[config.mk]
export PLATFORM = asap7
export DESIGN_NAME = mul_iterative
export DESIGN_NICKNAME = d
export VERILOG_FILES = /design/src/rtl/mul_iterative.sv
export SDC_FILE = /design/constraint.sdc
export NUM_CORES = 1
export LEC_CHECK = 0
export BUFFER_PORTS_ARGS = -buffer_cell BUFx2_ASAP7_75t_R
export CAP_MARGIN = 20
export CELL_PAD_IN_SITES_DETAIL_PLACEMENT = 1
export CELL_PAD_IN_SITES_GLOBAL_PLACEMENT = 1
export CORE_ASPECT_RATIO = 1.1
export CORE_MARGIN = 2.5
export CORE_UTILIZATION = 50
export CORNER = TC
export CTS_CLUSTER_DIAMETER = 30
export DETAILED_ROUTE_END_ITERATION = 8
export PLACE_DENSITY_LB_ADDON = 0.1
export SLEW_MARGIN = 20
export SYNTH_ARGS = -nofsm -noshare
export SYNTH_HDL_FRONTEND = slang
export SYNTH_SLANG_ARGS = --single-unit
[constraint.sdc]
# times in ps, capacitances in fF
create_clock -name clk -period 610 [get_ports clk]
set_input_delay 91.5 -clock clk [delete_from_list [all_inputs] [get_ports clk]]
set_output_delay 91.5 -clock clk [all_outputs]
set_load 5 [all_outputs]
[src/rtl/mul_iterative.sv]
// mul_iterative -- radix-2 shift-add multiplier for RV32M MUL/MULH/MULHSU/MULHU.
//
// The operands are converted to magnitudes, multiplied unsigned over XLEN CALC
// cycles, and the sign is applied in FIN. The result is selected combinationally
// in FIN so that it is valid in the same cycle as flagM. It is then held in
// res_q until the next FIN or reset.
//
// Ports:
//   clk       core clock; all state updates on the rising edge
//   rst       synchronous, active-high reset
//   start     request, sampled only in IDLE
//   alu_opE   decoded op (MUL=01011, MULH=01100, MULHSU=01101, MULHU=01110)
//   SrcAE     rs1 operand
//   SrcBE     rs2 operand
//   result_m  selected product half; valid with flagM and held afterwards
//   flagM     one-cycle done pulse
//   busy_m    stall request to the hazard unit
//
// Optional feature: define MUL_EARLY_TERM_EN to leave CALC as soon as no
// multiplier bits remain.
module mul_iterative #(
  parameter int XLEN  = 32,
  parameter int CNT_W = 6
) (
  input  logic            clk,
  input  logic            rst,
  input  logic            start,
  input  logic [4:0]      alu_opE,
  input  logic [XLEN-1:0] SrcAE,
  input  logic [XLEN-1:0] SrcBE,
  output logic [XLEN-1:0] result_m,
  output logic            flagM,
  output logic            busy_m
);

  localparam logic [4:0] OP_MUL    = 5'b01011;
  localparam logic [4:0] OP_MULH   = 5'b01100;
  localparam logic [4:0] OP_MULHSU = 5'b01101;
  localparam logic [4:0] OP_MULHU  = 5'b01110;

  typedef enum logic [1:0] {IDLE, CALC, FIN} state_t;

  state_t              state, state_nx;
  logic [4:0]          op;
  logic                neg;
  logic [2*XLEN-1:0]   mcand, acc, prod;
  logic [XLEN-1:0]     mplier, res_q, prod_sel, abs_a, abs_b;
  logic [CNT_W-1:0]    cnt;
  logic                op_ok, sign_a, sign_b, last_iter;

  assign op_ok  = (alu_opE == OP_MUL) || (alu_opE == OP_MULH) ||
                  (alu_opE == OP_MULHSU) || (alu_opE == OP_MULHU);
  assign sign_a = SrcAE[XLEN-1] && ((alu_opE == OP_MULH) || (alu_opE == OP_MULHSU));
  assign sign_b = SrcBE[XLEN-1] && (alu_opE == OP_MULH);
  // -0x80000000 wraps to 0x80000000, which is the correct unsigned magnitude.
  assign abs_a  = sign_a ? -SrcAE : SrcAE;
  assign abs_b  = sign_b ? -SrcBE : SrcBE;

`ifdef MUL_EARLY_TERM_EN
  // Finish once no multiplier bits remain after this cycle's shift. The bit
  // consumed this cycle is still added. A zero multiplier exits on the first
  // CALC cycle without adding, because its bit 0 is clear.
  assign last_iter = (cnt == CNT_W'(XLEN-1)) || (mplier[XLEN-1:1] == '0);
`else
  assign last_iter = (cnt == CNT_W'(XLEN-1));
`endif

  assign prod     = neg ? -acc : acc;
  assign prod_sel = (op == OP_MUL) ? prod[XLEN-1:0] : prod[2*XLEN-1:XLEN];
  assign result_m = (state == FIN) ? prod_sel : res_q;

  always_comb begin
    state_nx = state;
    busy_m   = 1'b0;
    flagM    = 1'b0;
    case (state)
      IDLE: if (start && op_ok) begin
        busy_m   = 1'b1;
        state_nx = CALC;
      end
      CALC: begin
        busy_m = 1'b1;
        if (last_iter) state_nx = FIN;
      end
      FIN: begin
        flagM    = 1'b1;
        state_nx = IDLE;
      end
      default: state_nx = IDLE;
    endcase
  end

  always_ff @(posedge clk) begin
    if (rst) begin
      state  <= IDLE;
      op     <= '0;
      neg    <= 1'b0;
      mcand  <= '0;
      mplier <= '0;
      acc    <= '0;
      cnt    <= '0;
      res_q  <= '0;
    end else begin
      state <= state_nx;
      case (state)
        IDLE: if (start && op_ok) begin
          op     <= alu_opE;
          neg    <= sign_a ^ sign_b;
          mcand  <= {{XLEN{1'b0}}, abs_a};
          mplier <= abs_b;
          acc    <= '0;
          cnt    <= '0;
        end
        CALC: begin
          if (mplier[0]) acc <= acc + mcand;
          mcand  <= mcand << 1;
          mplier <= mplier >> 1;
          cnt    <= cnt + 1'b1;
        end
        FIN: res_q <= prod_sel;
        default: ;
      endcase
    end
  end

endmodule

# ---- Word level (Yosys, flattened, before mapping)
# Cells that the tools add are included.
dict set report word_totals {
  reg_bits 206
  in_bits 72
  out_inout_bits 34
  wordCells 58
}
dict set report op_classes {
  addsub 5
  n_eq_ne 11
  muxes 20
  n_bitwise 1
  reduce_logical 13
}
# operator count
set ops {}
lappend ops {{$mux W64} 4}
lappend ops {{$pmux W64 S2} 2}
lappend ops {{$mux W32} 5}
lappend ops {{$add A64 B64 Y64} 1}
lappend ops {{$neg A32 Y32} 2}
lappend ops {{$neg A64 Y64} 1}
lappend ops {{$pmux W32 S2} 1}
lappend ops {{$eq A5 B4 Y1 const B} 5}
lappend ops {{$pmux W6 S2} 1}
lappend ops {{$add A6 B1 Y6 const B} 1}
lappend ops {{$eq A6 B5 Y1 const B} 1}
lappend ops {{$mux W6} 1}
lappend ops {{$ne A2 B2 Y1 const B} 3}
lappend ops {{$reduce_and A2 Y1} 3}
lappend ops {{$logic_or A1 B1 Y1} 4}
lappend ops {{$mux W2} 2}
lappend ops {{$pmux W2 S2} 1}
lappend ops {{$logic_and A1 B1 Y1} 3}
lappend ops {{$reduce_and A3 Y1} 1}
lappend ops {{$eq A2 B1 Y1 const B} 1}
lappend ops {{$eq A2 B2 Y1 const B} 1}
lappend ops {{$logic_not A2 Y1} 1}
lappend ops {{$mux W1} 2}
lappend ops {{$pmux W1 S2} 1}
lappend ops {{other kinds (2)} 2}

# ---- Logic depth before layout (Yosys ltp)
# Gate-level depths: netlist of run 1.
dict set report logic_depth {
  ltp_word 7
  ltp_mapped 14
  depth_no_buf 13
}

# ---- Worst setup path after synthesis of run 1
# OpenSTA, ideal clock, no wires.
dict set report synth_timing {
  path_type {register -> output}
  startpoint {register acc[4]}
  endpoint {output port result_m[30]}
  t_arrival_ps 456.5
  required_ps 518.5
  setup_slack_ps 62.0
  path_stages_with_launch 13
  n_path_buf 1
  cell_sequence {DFFHQNx1 -> BUFx6f -> AND5x1 -> AND5x2 -> AND4x1 -> AND2x2 -> AND4x1 -> AO21x1 -> OA21x2 -> OA21x2 -> XNOR2x2 -> AO21x1 -> INVx1}
}
dict set report synth_between {
  elab_chain_len 4
}
# element line_no
set synth_lines {}
lappend synth_lines {{start: declaration} 46} ;# logic [2*XLEN-1:0] mcand, acc, prod;
lappend synth_lines {{start signal: assignment} 115} ;# if (mplier[0]) acc <= acc + mcand;
lappend synth_lines {{$neg A64 Y64} 68} ;# assign prod = neg ? -acc : acc;
lappend synth_lines {{$mux W64} 68}
lappend synth_lines {{$mux W32} 69} ;# assign prod_sel = (op == OP_MUL) ? prod[XLEN-1:0] : prod[2*XLEN-1:XLEN];
lappend synth_lines {{$mux W32} -}
lappend synth_lines {{end: declaration} 31} ;# output logic [XLEN-1:0] result_m,
# Every way passes these cells.

# ---- Final worst setup path of run 1
dict set report layout_timing {
  startpoint {register acc[11]}
  endpoint {output port result_m[22]}
}
# Same word-level chain as after synthesis.

==> results of run 1 <==
[layer usage]
| metal | share of wire | track usage | vias to the layer above |
|---|---|---|---|
| M5 | 0.017 | 0.0135 | 0 |
| M2 | 0.38 | 0.205 | 10600 |
| M1 | - | - | 7287 |
| M6 | 0 | 0 | 0 |
| M3 | 0.54 | 0.218 | 666 |
| M7 | 0 | 0 | - |
| M4 | 0.065 | 0.0214 | 96 |
[timing repair]
| item | in CTS | in global routing |
|---|---|---|
| setup buffers | 7 | 6 |
| gates resized for setup | 14 | 7 |
| pin swaps | 5 | 6 |
| endpoints found under the setup margin | 11 | 7 |
| hold endpoints to repair | 0 | 0 |
[report_power, final]
part           total (W)  switching [W]  internal [W]
Clock           0.000330       0.000153      0.000176
Sequential      0.000424      0.0000115      0.000413
Combinational   0.000178      0.0000873     0.0000909
Total           0.000932       0.000252      0.000680
[critical path, cell delays in order, from the launching register on]
cell	delay, ps
DFFHQNx1	61
AND5x2	49
AND4x1	40
AND4x2	42
AND2x4	23
AND4x2	43
AO21x1	26
OA21x2	26
XNOR2x2	35
OA211x2	31
AO21x2	29
BUFx6f	21
[stage by stage]
step | total power, W | setup WS (ps) | TNS, ps
2_1_floorplan | 0.000577 | 62.0 | 0
3_3_place_gp | 0.000604 | 52.3 | 0
3_5_place_dp | 0.000607 | 47.9 | 0
4_1_cts | 0.000932 | 0.595 | 0
5_1_grt | 0.000954 | -5.35 | -11.2
6_report | 0.000932 | 7.89 | 0
[placed cells by master, fill, tap and decap left out, drive strengths merged, types with 53 or more instances in the layout]
| cell type | n |
|---|---|
| OAI21 | 103 |
| OR3 | 55 |
| NAND2 | 70 |
| AND2 | 173 |
| AO21 | 182 |
| NOR2 | 54 |
| OAI22 | 55 |
| XOR2 | 90 |
| XNOR2 | 153 |
| DFFHQN | 206 |
| BUF | 199 |
| OR2 | 60 |
| MAJ | 53 |
| INV | 140 |
| AND3 | 93 |
| OA21 | 142 |
[flip-flops by register name, indices dropped and copies added, names as in the netlist]
name,count
acc,64
mcand,64
cnt,6
state,2
mplier,32
neg,1
res_q,32
op,5
[cell families (layout without fill, tap and decap cells)]
kind of cell / Yosys count / in the layout / synth area share
flip-flops: 206 / 206 / 0.233
XOR/XNOR: 243 / 243 / 0.151
AO/OA/AOI/OAI: 665 / 665 / 0.301
adder cells (fa/ha/maj): 54 / 54 / 0.0277
AND/OR/NAND/NOR: 590 / 590 / 0.208
buffers and inverters: 333 / 339 / 0.0799
[final timing paths]
check	start	endpoint	slack, ps	depth (start not counted)
worst max-delay path	acc[11]	result_m[22]	8	11
worst min-delay path	SrcAE[0]	mcand[0]	32	3
worst max register to register	acc[0]	acc[56]	95	13
worst min register to register	mcand[63]	mcand[63]	57	1
[layout make-up]
type	instances	area share
repair buffers	179	0.0558
inverters	136	0.0221
well taps	174	0.0188
clock inverters	4	0.00135
flip-flops and latches	206	0.223
clock buffers	20	0.0189
multi-input cells	1552	0.660
==> results.toml, run 1 <==
[placement]
place_area_um2 = 262
dpl.hpwl_mm = 5.08
gp_congestion = 0.583
io_buffers = 105
placed_cells = 2233

[synth]
yosysMostFrequentCell = "DFFHQNx1"
synth_top_cells_by_count = "206 x DFFHQNx1, 191 x BUFx2, 181 x AO21x1"
synth.distinct_cells = 46
ys.flop_type = "DFFHQNx1"
synth_area_um2 = 258
syn_inst = 2091
synth_area_per_cell_um2 = 0.123
synth_area_leader_cell = "DFFHQNx1"
yosys_register_bits = 206
yosysTopAreaCellShare = 0.233
yosys_warnings = 1
syn_nets = 2164
ys_async_sr_fraction = 0
synth.area.top_cells = "DFFHQNx1 23%, XNOR2x2 9.4%, AO21x1 6.1%"
ys_seq_area_frac = 0.233

[clock_network]
hold_buffers = 0
cts_tree = "built"
clock_sinks = 206
cts_root_buffer = "BUFx8"
clkSlewWorstSetupHoldPaths_ps = 17
cts_buffers = 14
h-tree-depth = 1
clock_path_buffers = 3
worstSkewPairLatency_ps = 86

[drt]
num_vias = 18700
drtAntennaViolNets = 0
via_per_inst = 8.22
drt-total-wl_mm = 6.32
m2Wirelength_mm = 2.41
dr_wl_m3_mm = 3.39
drtPass1Iterations = 4
drc = 0
drtIter0Drc = 352
wl_per_cell_um = 2.78
m4_length_um = 408

[sta]
layout_min_cycle_time_ps = 602
rsz0062_at_grt = "yes"
final-hold-violation-count = 0
slew_viol_final = 0
fmax_mhz = 1660
worst_pin_slew_ps = 211
whs_ps = 32.5
max-slew-margin-rel = 0.340
setup_violations = 0
finalCritPeriodShare = 0.987
skew_ps = 10.3

[run_status]
status = "finished clean"

[grt]
grt_pass1_vias = 17600
overflow = 0
grt_max_degree = 47
grt_pass1_wl_mm = 9.60
grt_use_total = 0.0959

[pwr]
p_per_area_mw_per_mm2 = 3460
p_leak_nw = 286
peakVddDrop_v = 0.00282

[die]
floorplan.die_area_um2 = 769
die_height_um = 28.8
ios = 106
core_um2 = 507
start_util = 0.509
die_x_um = 26.7
row_count = 87

[cells_and_area]
multi_input_area_um2 = 178
diodes = 0
nFillCells = 3515
utilization = 0.531
syn2layout_area_growth_pct = 4.43
layout.cells.non_filler = 2271
drive_gt1_frac = 0.471
register_area_um2 = 60.1
nets = 2162
fin_area_um2 = 269

[worst_setup_path]
cp_max_fo = 4
start_kind = "flop"
setup.worst_path.end_class = "output pin"
cp.required_ps = 519
arrival_ps = 511
crit_type = "reg -> out"

[run]
cap_viol_max_count = 0

[hold_path]
hold_class = "in -> reg"
(Power assumes the default switching activity.)
==> run 2, diff against run 1 <==
- SKIP_LAST_GASP: default -> 1
- clock period: 610 -> 560 ps (I/O delays scaled with it)
==> run 2 against run 1 <==
Against the previous run:
- the flow now finishes with violations (negative setup slack)
- sequential power grew 9.0%
- first-iteration DRC count shrank 7.4%
- cell area rose by 1.4%
- combinational power is 15% higher
- via count grew 1.1%
- register-to-register slack worse by 51 ps
- final cell count increased by 1.1%
- clock skew is 1.1 ps lower
- largest cell class unchanged
==> results.toml, run 2 (synthesized netlist as in run 1, its figures left out) <==
[run_status]
status = "complete, but fails checks"
violations = "negative setup slack"

[worst_setup_path]
cp_max_fo = 4
cp-startpoint = "acc[3]"
setup.worst_path.end_class = "output pin"
crit_type = "reg -> out"
r2r_start = "acc[0]"
start_kind = "flop"
reg2reg_depth = 13
cp.required_ps = 476
rrSetupSlack_ps = 44
r2r_end = "acc[56]"
arrival_ps = 507

[cells_and_area]
syn2layout_area_growth_pct = 5.85
final_cell_mix = "204 x DFFHQNx1, 179 x AO21x1, 172 x AND2x2, 152 x XNOR2x2, 142 x OA21x2"
nets = 2188
diodes = 0
drive_gt1_frac = 0.480
utilization = 0.538
nFillCells = 3494
largest_registers = "acc (64), mcand (64)"
layout_commonest_cell = "DFFHQNx1"

[drt]
drc = 0
num_vias = 18900
drtAntennaViolNets = 0
drtIter0Drc = 326
wl_per_cell_um = 2.80
m4_length_um = 412
drt-total-wl_mm = 6.43
drtPass1Iterations = 4
via_per_inst = 8.22
dr_wl_m3_mm = 3.46
m2Wirelength_mm = 2.43

[pwr]
switching_share = 0.270
power_frac_clock = 0.356
p_per_area_mw_per_mm2 = 3790
p_switching_w = 0.000279
p_leak_nw = 294
pwr-share-comb = 0.198
seq_power_share = 0.446
p_int_w = 0.000755
peakVddDrop_v = 0.00365

[sta]
layout_min_cycle_time_ps = 591
skew_ps = 9.16
whs_ps = 25.2
final-hold-violation-count = 0
finalCritPeriodShare = 1.06
setup_violations = 17
slew_viol_final = 0
worst_slack_ps = -31.3
worst_pin_slew_ps = 195
rsz0062_at_grt = "yes"
max-slew-margin-rel = 0.390
fmax_mhz = 1690

[clock_network]
clock_sinks = 206
clock_path_buffers = 3
worstSkewPairLatency_ps = 86
h-tree-depth = 1
cts_root_buffer = "BUFx8"
cts_buffers = 14
cts_tree = "built"
clkSlewWorstSetupHoldPaths_ps = 16

[die]
die_x_um = 26.7
floorplan.die_area_um2 = 769
row_count = 87
ios = 106
die_height_um = 28.8
core_um2 = 507
start_util = 0.509

[run]
cap_viol_max_count = 0

[grt]
overflow = 0
grt_pass1_vias = 17600
grt_pass1_wl_mm = 9.64
grt_use_total = 0.0964
grt_max_degree = 66

[hold_path]
hold-path-cell-count = 3
hold_path_startpoint = "SrcAE[0]"
hold_end = "mcand[0]"
hold_class = "in -> reg"

[placement]
dpl_worst_slack_ps = 4.45
dpl.hpwl_mm = 5.10
io_buffers = 105
gp_congestion = 0.585
## run 2: cell type report
type / instances / area (um2) / area share
timing repair buffer: 205 / 17.9 / 0.0656
clock inverter: 3 / 0.554 / 0.00203
sequential: 206 / 60.1 / 0.220
clock buffer: 21 / 5.28 / 0.0193
tap: 174 / 5.07 / 0.0186
inverter: 136 / 5.95 / 0.0218
multi-input combinational: 1552 / 178 / 0.653
## run 2: power by group through the flow
stage | registers, W | clock network [W] | logic, W
after detailed placement | 0.000476 | 0 | 0.000184
after CTS | 0.000462 | 0.000371 | 0.000197
after global routing | 0.000461 | 0.000384 | 0.000213
final | 0.000462 | 0.000368 | 0.000205
after floorplan | 0.000469 | 0 | 0.000159
after global placement | 0.000476 | 0 | 0.000183
## run 2: what timing repair did
item / in CTS / in global routing
setup buffers: 15 / 16
endpoints found under the setup margin: 27 / 26
hold buffers: 0 / 0
pin swaps: 11 / 8
gates resized for setup: 45 / 25
## run 2: critical path, stage by stage, from the launching register on
cell	delay (ps)
DFFHQNx1	58
AND5x2	50
AND3x4	30
AND3x1	28
AND5x1	48
AND4x2	41
AND4x1	37
OAI21x1	11
AO21x1	27
OA211x2	39
AO21x1	26
BUFx3	26
## run 2: worst max path at each step
stage,to,slack (ps),cells after the start
3_3_place_gp,result_m[30],10,12
2_1_floorplan,result_m[30],20,12
5_1_grt,result_m[29],-44,11
4_1_cts,result_m[29],-37,11
3_5_place_dp,result_m[30],4,12
6_report,result_m[29],-31,11
## run 2: per-layer routing
layer	share of wire	track usage	vias up
M1	-	-	7339
M2	0.38	0.204	10800
M3	0.54	0.222	673
M4	0.064	0.0201	86
M5	0.019	0.0145	2
M6	0	0	0
M7	0	0	-
## run 2: stage by stage
step                setup TNS [ps]  instances  instance area (um2)  total power (W)
floorplan                        0       2091                  258         0.000628
detailed placement               0       2244                  263         0.000661
finish                        -285       2297                  273          0.00103
CTS                           -410       2283                  271          0.00103
global route                  -535       2297                  273          0.00106
global placement                 0       2244                  263         0.000659
==> run 3, diff against run 2 <==
- CORE_MARGIN: 2.5 -> 1.2
==> run 3 against run 2 <==
Against the previous run:
- the flow still finishes with violations (negative setup slack)
- global-route usage increased by 1.7 points
- combinational power about the same
- via count increased by 0.11%
- register-to-register slack improved by 8 ps
- die area decreased by 18%
- critical endpoint is now result_m[18]
- clock power decreased by 1%
==> results.toml, run 3 (synthesized netlist as in run 1, its figures left out) <==
[run_status]
status = "complete, but fails checks"
violations = "negative setup slack"

[drt]
drc = 0
drtAntennaViolNets = 0
dr_wl_m3_mm = 3.39
via_per_inst = 8.25
drtPass1Iterations = 4
m4_length_um = 285
num_vias = 18900
wl_per_cell_um = 2.70
drtIter0Drc = 383
drt-total-wl_mm = 6.19
m2Wirelength_mm = 2.40

[worst_setup_path]
cp_max_fo = 7
crit_type = "reg -> out"
arrival_ps = 513
setup.worst_path.end = "result_m[18]"
rrSetupSlack_ps = 51
r2r_end = "acc[52]"
cp-startpoint = "acc[0]"
cp.required_ps = 476
start_kind = "flop"
reg2reg_depth = 14
setup.worst_path.end_class = "output pin"
r2r_start = "acc[0]"

[sta]
worst_slack_ps = -37.4
layout_min_cycle_time_ps = 597
setup_violations = 16
finalCritPeriodShare = 1.07
slew_viol_final = 0
rsz0062_at_grt = "yes"
skew_ps = 10.5
worst_pin_slew_ps = 243
final-hold-violation-count = 0
fmax_mhz = 1670
max-slew-margin-rel = 0.240

[grt]
grt_pass1_wl_mm = 9.41
grt_max_degree = 59
grt_use_total = 0.113
grt_pass1_vias = 17500
overflow = 0

[cells_and_area]
diodes = 0
nFillCells = 3499
layout_commonest_cell = "DFFHQNx1"
syn2layout_area_growth_pct = 5.54
utilization = 0.537
final_cell_mix = "205 x DFFHQNx1, 179 x AO21x1, 172 x AND2x2, 152 x XNOR2x2, 142 x OA21x2"
nets = 2183
drive_gt1_frac = 0.478
layout.cells.non_filler = 2292
fin_area_um2 = 272
largest_registers = "acc (64), mcand (64)"

[pwr]
p_per_area_mw_per_mm2 = 3770
p_leak_nw = 292
peakVddDrop_v = 0.00419

[placement]
gp_congestion = 0.578
placed_cells = 2246
io_buffers = 105
dpl.hpwl_mm = 4.95
place_area_um2 = 263

[clock_network]
h-tree-depth = 1
worstSkewPairLatency_ps = 87
cts_root_buffer = "BUFx8"
clock_sinks = 206
clock_path_buffers = 3
cts_buffers = 14
cts_tree = "built"
clkSlewWorstSetupHoldPaths_ps = 16
hold_buffers = 0

[die]
core_um2 = 507
ios = 106
die_height_um = 26.2
start_util = 0.509
floorplan.die_area_um2 = 631
row_count = 87
die_x_um = 24.1

[run]
cap_viol_max_count = 0

[hold_path]
hold_class = "in -> reg"
==> run 3: cell types whose count changed in the layout (fill, tap and decap cells not counted), sizes merged <==
cell	delta
INV	-1
BUF	-4
==> run 3: critical path, cell delays in order (launching register included) <==
cell	delay, ps
DFFHQNx1	57
AND5x2	46
AND5x2	42
AND4x2	47
AND2x4	22
AND4x2	41
BUFx3	21
BUFx6f	17
AO21x1	20
XNOR2x2	36
OA21x2	25
AO21x1	24
BUFx3	25
==> run 3: layout make-up <==
cell class,instances,area [um2],share of cell area
multi-input combinational,1552,178,0.655
clock buffer,22,5.31,0.0195
clock inverter,2,0.452,0.00166
tap,174,5.07,0.0186
inverter,136,5.95,0.0218
timing repair buffer,200,17.0,0.0626
sequential,206,60.1,0.221
==> run 3: report_power, final <==
part | total [W] | switching (W) | internal, W
clock network | 0.000364 | 0.000164 | 0.000199
registers | 0.000461 | 0.0000117 | 0.000450
logic | 0.000202 | 0.0000981 | 0.000104
==> run 3: routing by layer <==
| metal | share of wire | up-vias | GRT usage |
|---|---|---|---|
| M4 | 0.046 | 95 | 0.0134 |
| M6 | 0 | 0 | 0 |
| M1 | - | 7330 | - |
| M2 | 0.39 | 10800 | 0.247 |
| M3 | 0.55 | 663 | 0.263 |
| M7 | 0 | - | 0 |
| M5 | 0.019 | 0 | 0.0169 |
==> run 3: worst min-delay path by stage <==
stage	start	endpoint	slack, ps	cells after the start
2_1_floorplan	mcand[63]	mcand[63]	54	1
4_1_cts	SrcAE[0]	mcand[0]	18	3
6_report	SrcAE[0]	mcand[0]	23	3
3_5_place_dp	mcand[63]	mcand[63]	56	1
3_3_place_gp	mcand[63]	mcand[63]	56	1
5_1_grt	SrcAE[0]	mcand[0]	19	3
==> run 3: repair_timing <==
item | CTS | global route
endpoints found under the setup margin | 24 | 26
hold endpoints to repair | 0 | 0
pin swaps | 10 | 8
setup buffers | 14 | 9
gates resized for setup | 35 | 19
==> run 3: metrics by stage <==
step / setup TNS [ps] / power [W] / setup WS, ps / hold WS, ps
5_1_grt: -538 / 0.00105 / -47.0 / 18.8
4_1_cts: -406 / 0.00102 / -41.7 / 18.2
3_3_place_gp: 0 / 0.000660 / 19.4 / 55.8
6_report: -351 / 0.00103 / -37.4 / 23.3
3_5_place_dp: 0 / 0.000661 / 17.7 / 56.2
2_1_floorplan: 0 / 0.000628 / 19.5 / 54.4
